**config.mk**
```make
export PLATFORM = ihp-sg13g2
export DESIGN_NAME = mem_ctrl
export DESIGN_NICKNAME = d
export VERILOG_FILES = /design/src/rtl/mem_ctrl_pkg.sv /design/src/rtl/mem_ctrl_beat_cnt.sv /design/src/rtl/mem_ctrl.sv
export SDC_FILE = /design/constraint.sdc
export NUM_CORES = 1
export LEC_CHECK = 0
export BUFFER_PORTS_ARGS = -buffer_cell sg13g2_buf_2
export CAP_MARGIN = 20
export CORE_MARGIN = 20
export CORE_UTILIZATION = 44
export DETAILED_ROUTE_END_ITERATION = 7
export PLACE_DENSITY = 0.78
export SLEW_MARGIN = 20
export SYNTH_ARGS = -nofsm -noshare
export SYNTH_HDL_FRONTEND = slang
export SYNTH_HIERARCHICAL = 1
export SYNTH_SLANG_ARGS = --single-unit
```
**constraint.sdc**
```tcl
create_clock -name clk -period 1.1 [get_ports clk]
set_clock_uncertainty 0.05 [all_clocks]
set_input_delay 0.22 -clock clk [delete_from_list [all_inputs] [get_ports clk]]
set_output_delay 0.22 -clock clk [all_outputs]
set_load 0.01 [all_outputs]
```
**src/rtl/mem_ctrl_pkg.sv**
```systemverilog
// Shared constants and FSM encoding for the mem_ctrl sequential memory initiator.
package mem_ctrl_pkg;

  localparam int DEF_ADDR_W = 5;
  localparam int DEF_DATA_W = 32;
  localparam int DEF_LEN_W  = 3;
  localparam int MEM_WORDS  = 32;

  typedef enum logic [2:0] {
    S_IDLE    = 3'd0,
    S_RD      = 3'd1,
    S_RSP     = 3'd2,
    S_WR      = 3'd3,
    S_WCOMMIT = 3'd4,
    S_VERIFY  = 3'd5,
    S_WACK    = 3'd6
  } state_t;

endpackage

```
**src/rtl/mem_ctrl_beat_cnt.sv**
```systemverilog
// Burst bookkeeping for mem_ctrl: loadable wrap-around word address counter
// plus remaining-beat down-counter with a last-beat flag.
module mem_ctrl_beat_cnt
  import mem_ctrl_pkg::*;
#(
  parameter int ADDR_W = DEF_ADDR_W,
  parameter int LEN_W  = DEF_LEN_W
) (
  input  logic              clk,
  input  logic              rst_n,
  input  logic              load,
  input  logic              step,
  input  logic [ADDR_W-1:0] load_addr,
  input  logic [LEN_W-1:0]  load_len,
  output logic [ADDR_W-1:0] addr,
  output logic              last
);

  localparam logic [ADDR_W-1:0] LAST_ADDR = ADDR_W'(MEM_WORDS - 1);

  logic [LEN_W-1:0] remaining;

  // NOTE: sequential state uses non-blocking assignments so every flop samples
  // pre-edge values regardless of evaluation order between processes.
  always_ff @(posedge clk or negedge rst_n) begin
    if (!rst_n) begin
      addr      <= '0;
      remaining <= '0;
    end else if (load) begin
      addr      <= load_addr;
      remaining <= load_len;
    end else if (step) begin
      // Bursts running past the top word wrap to word 0 without complaint.
      addr      <= (addr == LAST_ADDR) ? '0 : addr + 1'b1;
      remaining <= remaining - 1'b1;
    end
  end

  assign last = (remaining == '0);

endmodule

```
**src/rtl/mem_ctrl.sv**
```systemverilog
// Sequential load/store initiator for the 32x32 data memory; sole driver of its pins.
// Optional write readback check enabled by defining MEM_CTRL_READBACK_EN.
module mem_ctrl
  import mem_ctrl_pkg::*;
#(
  parameter int ADDR_W = DEF_ADDR_W,
  parameter int DATA_W = DEF_DATA_W,
  parameter int LEN_W  = DEF_LEN_W
) (
  input  logic              clk,
  input  logic              rst_n,
  input  logic              req_valid,
  output logic              req_ready,
  input  logic              req_write,
  input  logic [ADDR_W-1:0] req_addr,
  input  logic [LEN_W-1:0]  req_len,
  input  logic              wd_valid,
  output logic              wd_ready,
  input  logic [DATA_W-1:0] wd_data,
  output logic              rsp_valid,
  input  logic              rsp_ready,
  output logic [DATA_W-1:0] rsp_data,
  output logic              rsp_last,
  output logic              wr_done,
  output logic              err,
  output logic [ADDR_W-1:0] mem_address,
  output logic [DATA_W-1:0] mem_in,
  output logic              mem_read,
  input  logic [DATA_W-1:0] mem_out
);

  state_t state, next_state;
  logic   load, step, last, accept;

  mem_ctrl_beat_cnt #(
    .ADDR_W (ADDR_W),
    .LEN_W  (LEN_W)
  ) u_beat_cnt (
    .clk       (clk),
    .rst_n     (rst_n),
    .load      (load),
    .step      (step),
    .load_addr (req_addr),
    .load_len  (req_len),
    .addr      (mem_address),
    .last      (last)
  );

  assign accept = req_valid && req_ready;

  // NOTE: every signal written here gets a default first, so no path through
  // the case leaves one unassigned and no latch is inferred.
  always_comb begin
    next_state = state;
    load       = 1'b0;
    step       = 1'b0;
    unique case (state)
      S_IDLE: begin
        if (accept) begin
          load       = 1'b1;
          next_state = req_write ? S_WR : S_RD;
        end
      end
      S_RD: next_state = S_RSP;
      S_RSP: begin
        if (rsp_ready) begin
          next_state = last ? S_IDLE : S_RD;
          step       = !last;
        end
      end
      S_WR: begin
        if (wd_valid) next_state = S_WCOMMIT;
      end
`ifdef MEM_CTRL_READBACK_EN
      S_WCOMMIT: next_state = S_VERIFY;
      S_VERIFY: begin
        next_state = last ? S_WACK : S_WR;
        step       = !last;
      end
`else
      S_WCOMMIT: begin
        next_state = last ? S_WACK : S_WR;
        step       = !last;
      end
`endif
      S_WACK:  next_state = S_IDLE;
      default: next_state = S_IDLE;
    endcase
  end

  // mem writes whenever read is low, so the strobe comes straight from a flop
  // to keep decode glitches off the memory pin.
  always_ff @(posedge clk or negedge rst_n) begin
    if (!rst_n) begin
      state     <= S_IDLE;
      req_ready <= 1'b0;
      mem_read  <= 1'b1;
      rsp_data  <= '0;
      rsp_last  <= 1'b0;
      mem_in    <= '0;
    end else begin
      state     <= next_state;
      req_ready <= (next_state == S_IDLE);
      mem_read  <= (next_state != S_WCOMMIT);
      if (state == S_RD) begin
        rsp_data <= mem_out;
        rsp_last <= last;
      end
      if (state == S_WR && wd_valid) mem_in <= wd_data;
    end
  end

  assign rsp_valid = (state == S_RSP);
  assign wd_ready  = (state == S_WR);
  assign wr_done   = (state == S_WACK);

`ifdef MEM_CTRL_READBACK_EN
  // Sticky until the next accepted request; a new request always starts clean.
  always_ff @(posedge clk or negedge rst_n) begin
    if (!rst_n) begin
      err <= 1'b0;
    end else if (load) begin
      err <= 1'b0;
    end else if (state == S_VERIFY && mem_out != mem_in) begin
      err <= 1'b1;
    end
  end
`else
  assign err = 1'b0;
`endif

endmodule

```
* Word-level counts from Yosys, hierarchy flattened
Index checks and enable logic that the tools add are counted.
** Operators by class
- Add/sub/neg operators :: 2
- Equality and inequality tests :: 7
- Mux-type cells :: 16
- Reductions and logical operators :: 7
** Operator list (number)
- $mux W3 :: 6
- $mux W5 :: 3
- $pmux W3 S5 :: 1
- $logic_not A3 Y1 :: 3
- $eq A3 B2 Y1 const B :: 2
- $eq A3 B3 Y1 const B :: 2
- $add A5 B1 Y5 const B :: 1
- $eq A5 B5 Y1 const B :: 1
- $mux W1 :: 4
- $eq A3 B1 Y1 const B :: 1
- $ne A3 B3 Y1 const B :: 1
- $sub A3 B1 Y3 const B :: 1
- $logic_and A1 B1 Y1 :: 2
- $mux W2 :: 1
- $pmux W1 S2 :: 1
- $reduce_bool A2 Y1 :: 1
- $logic_not A1 Y1 :: 1
** Storage, ports and cells
- Bits in registers :: 78
- Bits of input ports :: 78
- Output and inout bits :: 76
- Word-level logic and storage cells :: 40

* Logic depth before layout (Yosys ltp)
Gate-level depths: netlist (run 1).
- Word-level depth :: 6
- Mapped depth :: 7
- Mapped depth without buffers :: 7

* Hierarchy
Netlist (run 1), hierarchy kept.
** By module, submodules not included
- mem_ctrl :: times used 1, cells an instance 180, area an instance 5265.3 sq um
- mem_ctrl_beat_cnt :: times used 1, cells an instance 44, area an instance 749.3 sq um

* Worst setup path before layout (run 1)
OpenSTA, ideal clock, no wires.
- Kind :: flip-flop to flip-flop
- Start point :: reg state[2]
- End point :: reg u_beat_cnt.addr[4]
- Arrival :: 0.985 ns
- Data required time :: 0.930 ns
- Path slack :: -0.055 ns
- Cell stages (with the launch flop) :: 8
- Buffers on the path :: 1
- Period minus slack after synthesis :: 1.155 ns
- Cells stage by stage :: dfrbpq_1 > buf_16 > nand3b_1 > a21o_1 > inv_1 > nand4_1 > or4_1 > nand3_1
** On the way
- Word-level cells in the longest chain between the ends :: 3
** RTL lines
- start: declaration :: RTL line mem_ctrl.sv:32 : state_t state, next_state;
- start signal: assignment :: RTL line mem_ctrl.sv:102 : state <= next_state;
- $eq A3 B3 Y1 or $eq A3 B2 Y1 (tied branches) :: RTL line mem_ctrl.sv:57 : unique case (state)
- $pmux W1 S2 * :: RTL line mem_ctrl.sv:57
- via step :: RTL line mem_ctrl.sv:33 : logic load, step, last, accept;
- $reduce_bool A2 Y1 (no source line) *
- end signal: assignment :: RTL line mem_ctrl_beat_cnt.sv:30 : addr <= load_addr;
- end signal: assignment :: RTL line mem_ctrl_beat_cnt.sv:34 : addr <= (addr == LAST_ADDR) ? '0 : addr + 1'b1;
- end: declaration :: RTL line mem_ctrl_beat_cnt.sv:15 : output logic [ADDR_W-1:0] addr,
The timed path passes the listed nets; every way through them passes the cells marked *.
A chain may end at the register's enable or synchronous reset.

* Worst setup path after layout (run 1)
- Start point :: reg state[0]
- End point :: out wd_ready
** On the way
- Word-level cells in the longest chain between the ends :: 1
** RTL lines
- $eq A3 B2 Y1 :: RTL line mem_ctrl.sv:114 : assign wd_ready = (state == S_WR);
- end: declaration :: RTL line mem_ctrl.sv:18 : output logic wd_ready,
Every way passes these cells.

==> metrics.txt, run 1 <==
clk buf depth=2; Max IR drop VDD=14,840 uV; die area=24,620 um2; TritonCTS clock tree=done; H-Tree Level Count=4; layout cell share with drive strength beyond 1=47.47%; Critical Path RT=830 ps; Die X=156.9 um; max-fanout violation count=1; WL Metal4=between 150 and 200 um; Critical Path Start Type=flop; cells after synthesis=224; CP Max Fanout=5; CTS Sinks=78; first-pass GRT wire length=~19,000 um; critical path endpoint category=output port; Metal2 WL=7188 um; Switching Power=2.654 mW; DR WL/cell=~30 um; CP peak stage delay=220 ps; total number of vias=2,385; Sw Share=a little under a quarter; HP Class=in -> reg; RSZ-0062 raised after global routing=yes; syn_nets=302; Starting Density=45.47%; cell taking the most area after synthesis=dfrbpq_1; DR DRC count=0; crit path buf inv count=1; post-synth top area share=63.53%; Core Box Area=about 13,000 um2; internal power=approximately 9.0 mW; static leakage=385.0 nW; synthesized flop and latch total=around 80; Mapped Avg Cell Area=26.85 um2; Critical Path, Cell by Cell=nor2b_2 > and2_1 > buf_8; GRT overflow=0; synth-to-layout area growth=35.48%; final antenna-violating net count=0; wire length after detailed routing=13,080 um; dpl hpwl=~10,000 um; part of the power in combinational logic=30.3%; Die Ht=~160 um; final net count=512; slew at the pin closest to its max-slew limit=226.8 ps; CTS clk-pin slew, worst paths=30 ps; initial antenna violation count=0; 1st-iter DRT viols=about 100; row count=30; worst setup margin=-39.27 ps; Arr. time, crit path=870 ps; dominant cells by area after synthesis=dfrbpq_1 (64%), mux2_1 (20%), buf_16 (3.0%); total track usage=7.115%; CTS Hold Bufs=0; Ports=approximately 150; clock network power share=~16%; PortBufs=152; Metal3 wire length=5695 um; final-report max-slew violation count=0; Non-Filler Instances=434; Final period util=103.6%; worst-skew pair later-pin latency=320 ps; status=finished with violations; cell area power density=1426 nW/um2; tap cells=0; violated checks=max-fanout violations, negative setup slack; relative slew slack=90.95%; critical path's slowest cell=dfrbpq_2; final setup fails=15; # diodes=0; Root Driver=buf_4; maxcap violations=0; vias in the first global route=2,672; Mapped Area=roughly 6000 um2; vias per cell=5.495; max frequency=between 800 and 900 MHz; Final Hold Fails=0; sequential fraction of the synthesis area=63.53%; CTS buffer count=17; Yosys warning count=4; pin count of the biggest net entering global routing=17; count of different cell masters after synthesis=29; setup TNS=-204.3 ps; Crit Path Category=reg -> out; largest delay contributor family on the critical path=simple AND/OR/NAND/NOR gates; RD Place Congestion=0.5552; post-route minimum period=~1100 ps; Detailed Routing Iterations Pass 1=4; sequential power share=a little over half; DP Cell Count=404
==> synth_stat cells <==
cell and instances:
a21oi_1 1, nand3b_1 3, nor2b_1 2, and3_1 1, xor2_1 3, inv_1 5
buf_8 6, or2_1 2, buf_16 4, nand3_1 4, and2_1 4, tielo 1
nand4_1 1, dfrbpq_1 78, nand2_1 9, buf_2 2, a22oi_1 3, nand2b_1 4
o21ai_1 8, a21o_1 4, buf_4 1, mux2_1 65, or4_1 2, nor2_1 2
xnor2_1 2, buf_1 1, nor3_1 4, nor2b_2 1, a221oi_1 1
==> cells by family after synthesis <==
family | synth area share (%)
AO/OA/AOI/OAI | 2.985
XOR/XNOR | 1.207
buffers and inverters | 6.486
flip-flops | 63.53
multiplexers | 19.61
other | 0.1207
AND/OR/NAND/NOR | 6.063
==> per-layer routing <==
layer   GRT usage, %  share of wire, %
Metal2         17.79                55
Metal5             0                 0
Metal3         11.41                44
Metal4             0               1.5
==> sequential cells by signal (all words and copies together) (netlist names) <==
register / cells
rsp_data: 32
u_beat_cnt/remaining: 3
mem_read: 1
rsp_last: 1
u_beat_cnt/addr: 5
state: 3
req_ready: 1
mem_in: 32
==> timing repair <==
item,in CTS,in global routing
setup endpoints to repair,40,22
pin swaps,2,6
gates cloned,0,0
gates resized for setup,16,17
setup buffers,2,9
==> final timing paths <==
check / from / endpoint / slack (ps) / cells past startpoint
worst max-delay path: state[0]$_DFF_PN0_ / wd_ready / -40 / 3
worst min register to register: mem_in[27]$_DFFE_PN0P_ / mem_in[27]$_DFFE_PN0P_ / 270 / 1
min in group asynchronous: rst_n / mem_in[16]$_DFFE_PN0P_ / 70 / 1
max in group asynchronous: rst_n / mem_in[18]$_DFFE_PN0P_ / 460 / 4
worst max register to register: state[0]$_DFF_PN0_ / u_beat_cnt/addr[4]$_DFFE_PN0P_ / -20 / 6
worst min-delay path: req_addr[3] / u_beat_cnt/addr[3]$_DFFE_PN0P_ / 20 / 3
==> layout make-up <==
| type | count | area, um2 |
|---|---|---|
| multi-input cells | 126 | 1820 |
| repair buffers | 205 | 2047 |
| fillers | 659 | 5079 |
| tie cells | 1 | 7.258 |
| flip-flops and latches | 78 | 3828 |
| clock buffers | 17 | 391.9 |
| inverters | 5 | 43.55 |
| clock inverters | 2 | 10.89 |
==> power by group through the flow <==
stage / sequential, mW / clock, mW / combinational (mW)
2_1_floorplan: 6.46 / 0 / 1.71
5_1_grt: 6.40 / 1.96 / 3.80
4_1_cts: 6.29 / 1.85 / 3.40
6_report: 6.28 / 1.82 / 3.52
3_3_place_gp: 6.26 / 0 / 3.23
3_5_place_dp: 6.30 / 0 / 3.31
==> tightest hold or removal path, stage by stage <==
cell,delay (ps)
buf_2,60
nand2_1,40
o21ai_1,40
==> through the flow <==
step	hold slack [ps]	utilization (%)	setup WS [ps]	instance area [um2]	total power [mW]
2_1_floorplan	265.6	-	5.314	6017	8.171
3_3_place_gp	257.6	56.19	1.435	7432	9.492
3_5_place_dp	258.7	56.24	-51.60	7439	9.611
4_1_cts	6.392	60.00	-48.86	7936	11.54
5_1_grt	4.163	61.60	-109.7	8148	12.15
6_report	18.28	61.60	-39.27	8148	11.62
==> placed cells by master (no fill, tap or decap), types with 2 or more instances in the layout <==
cell	netlist	layout
and2_2	0	2
xnor2_1	2	2
nand3_1	4	4
dfrbpq_2	0	4
inv_2	0	2
dfrbpq_1	78	74
nand3b_1	3	3
o21ai_1	8	8
buf_1	1	30
and2_1	4	2
nand2_1	9	9
xor2_1	3	3
a22oi_1	3	3
nor2b_1	2	2
a21o_1	4	4
nor3_2	0	2
nand2b_1	4	3
buf_16	4	3
nor2_1	2	2
mux2_1	65	65
buf_2	2	161
inv_1	5	4
buf_8	6	24
or4_1	2	2
buf_4	1	4
or2_1	2	2
nor3_1	4	2
Note: power is estimated with default switching activity, not from simulation.
==> run 2, diff against run 1 <==
- SETUP_SLACK_MARGIN: not set -> 0.05
==> metrics.txt, run 2 (synthesized netlist as in run 1, its figures left out) <==
Detailed Routing Iterations Pass 1=4 (unchanged); tap cells=0 (unchanged); RD Place Congestion=0.5476 (-1.4%); CP peak stage delay=190 ps (-30 ps); Sw Share=22.88% (+0.035 points); final setup fails=10 (-5); Ports=154 (unchanged); pin count of the biggest net entering global routing=17 (unchanged); Critical Path, Cell by Cell=buf_2 > inv_2 > buf_8 > nor3_2 > buf_2; GRT overflow=0 (unchanged); max frequency=850.9 MHz (-3.1%); HP Class=in -> reg; vias in the first global route=2,775 (+3.9%); layout cell share with drive strength beyond 1=47.78% (+0.31 points); critical path's slowest cell=dfrbpq_2; CTS buffer count=17 (unchanged); Switching Power=2.741 mW (+3.3%); status=finished with violations; biggest regs=mem_in: 32 flops, rsp_data: 32 flops, u_beat_cnt/addr: 5 flops; CP Max Fanout=3 (-2); Root Driver=buf_4; Metal3 wire length=5840 um (+2.5%); Non-Filler Instances=450 (+3.7%); final antenna-violating net count=0 (unchanged); H-Tree Level Count=4 (unchanged); TritonCTS clock tree=done; Starting Density=45.47% (unchanged); die area=24,620 um2 (unchanged); worst-skew pair later-pin latency=320 ps (about the same); RSZ-0062 raised after global routing=yes; DP Cell Count=401 (-0.74%); slew at the pin closest to its max-slew limit=223.9 ps (-2.971 ps); initial antenna violation count=0 (unchanged); vias per cell=5.409 (-1.6%); Crit Path Category=reg -> out; DR WL/cell=29.91 um (-0.73%); Core Box Area=13,230 um2 (unchanged); final net count=515 (+0.59%); total track usage=7.337% (+0.22 points); wire length after detailed routing=13,460 um (+2.9%); max-fanout violation count=1 (unchanged); Die Ht=156.9 um (unchanged); crit path buf inv count=4 (+3); WL Metal4=32 um (-83%); clock network power share=16.6% (+0.9 points); maxcap violations=0 (unchanged); Critical Path RT=830 ps (about the same); Final period util=106.8% (+3.3 points); Die X=156.9 um (unchanged); clk buf depth=2 (unchanged); PortBufs=152 (unchanged); synth-to-layout area growth=39.58%; CTS Sinks=78 (unchanged); 1st-iter DRT viols=61 (-40%); static leakage=375.4 nW (-2.5%); Critical Path Start Type=flop; setup TNS=-414.6 ps (-210.4 ps); Arr. time, crit path=910 ps (+40 ps); worst reg2reg path depth=9 (+3); most used cell, CP=buf_2; Final Hold Fails=0 (unchanged); total number of vias=2,434 (+2.1%); final-report max-slew violation count=0 (unchanged); worst setup margin=-75.20 ps (-35.93 ps); relative slew slack=91.07% (+0.12 points); first-pass GRT wire length=19,780 um (+3.8%); post-route minimum period=1175 ps (+35.93 ps); CTS Hold Bufs=0 (unchanged); max layer used=Metal4; internal power=9.237 mW (+3.0%); Worst Hold Depth=3 (unchanged); cell area power density=1427 nW/um2 (about the same); sequential power share=52.3% (-1.8 points); Max IR drop VDD=15,310 uV (+3.2%); critical path endpoint category=output port; CTS clk-pin slew, worst paths=30 ps (about the same); part of the power in combinational logic=31.1% (+0.8 points); violated checks=max-fanout violations, negative setup slack; commonest non-fill, non-tap cells in the layout=buf_2 (163), dfrbpq_1 (75), mux2_1 (65); # diodes=0 (unchanged); leading cell type in the layout, fill and taps excluded=buf_2; WP depth=5 (+2); row count=30 (unchanged); dpl hpwl=10,540 um (+0.97%); Metal2 WL=7587 um (+5.6%); largest delay contributor family on the critical path=buffers and inverters; DR DRC count=0 (unchanged)
run 2: power groups by stage:
stage / sequential, mW / combinational, mW / clock, mW
floorplan: 6.46 / 1.71 / 0
global placement: 6.26 / 3.32 / 0
detailed placement: 6.29 / 3.42 / 0
CTS: 6.27 / 3.68 / 2.03
global route: 6.39 / 4.01 / 2.13
finish: 6.27 / 3.73 / 1.98
run 2: repair_timing:
item,in CTS,in global routing
setup endpoints to repair,40,53
setup buffers,12,6
pin swaps,5,6
cloned,0,0
resized for setup,22,10
run 2: worst reg2reg max path: stages (launching register included):
cell and delay (ps):
dfrbpq_2 190, buf_8 80, nand3b_1 100, a21o_1 140
inv_2 40, buf_2 80, buf_8 70, nand3_1 90
xor2_1 120, o21ai_1 80
run 2: metrics by stage:
step	setup WS, ps	util [%]	hold slack [ps]	area, um2	power (mW)
floorplan	13.79	-	265.6	6018	8.172
global placement	-4.657	56.78	257.5	7510	9.587
detailed placement	-50.67	56.83	258.5	7517	9.714
CTS	-81.56	62.77	5.322	8303	11.97
global route	-121.3	63.47	4.006	8395	12.53
finish	-75.20	63.47	18.70	8395	11.98
run 2: path summary, 6_finish.rpt:
check	slack (ps)	endpoint	start
worst max-delay path	-80	wr_done	state[1]$_DFF_PN0_
worst min-delay path	20	u_beat_cnt/remaining[1]$_DFFE_PN0P_	req_len[1]
worst max register to register	-70	u_beat_cnt/addr[2]$_DFFE_PN0P_	state[2]$_DFF_PN0_
worst min register to register	270	rsp_data[7]$_DFFE_PN0P_	rsp_data[7]$_DFFE_PN0P_
max in group asynchronous	420	mem_in[19]$_DFFE_PN0P_	rst_n
min in group asynchronous	120	mem_in[21]$_DFFE_PN0P_	rst_n
run 2: area by class of cell:
cell class	instances	area, um2
clock buffers	30	486.3
clock inverters	2	10.89
fillers	641	4832
inverters	5	32.66
multi-input cells	126	1829
flip-flops and latches	78	3827
tie cells	1	7.258
repair buffers	208	2203
run 2: layer usage:
layer | global-route usage (%) | vias up
Metal1 | - | 1281
Metal3 | 11.59 | 10
Metal4 | 0 | 0
Metal5 | 0 | -
Metal2 | 18.57 | 1143
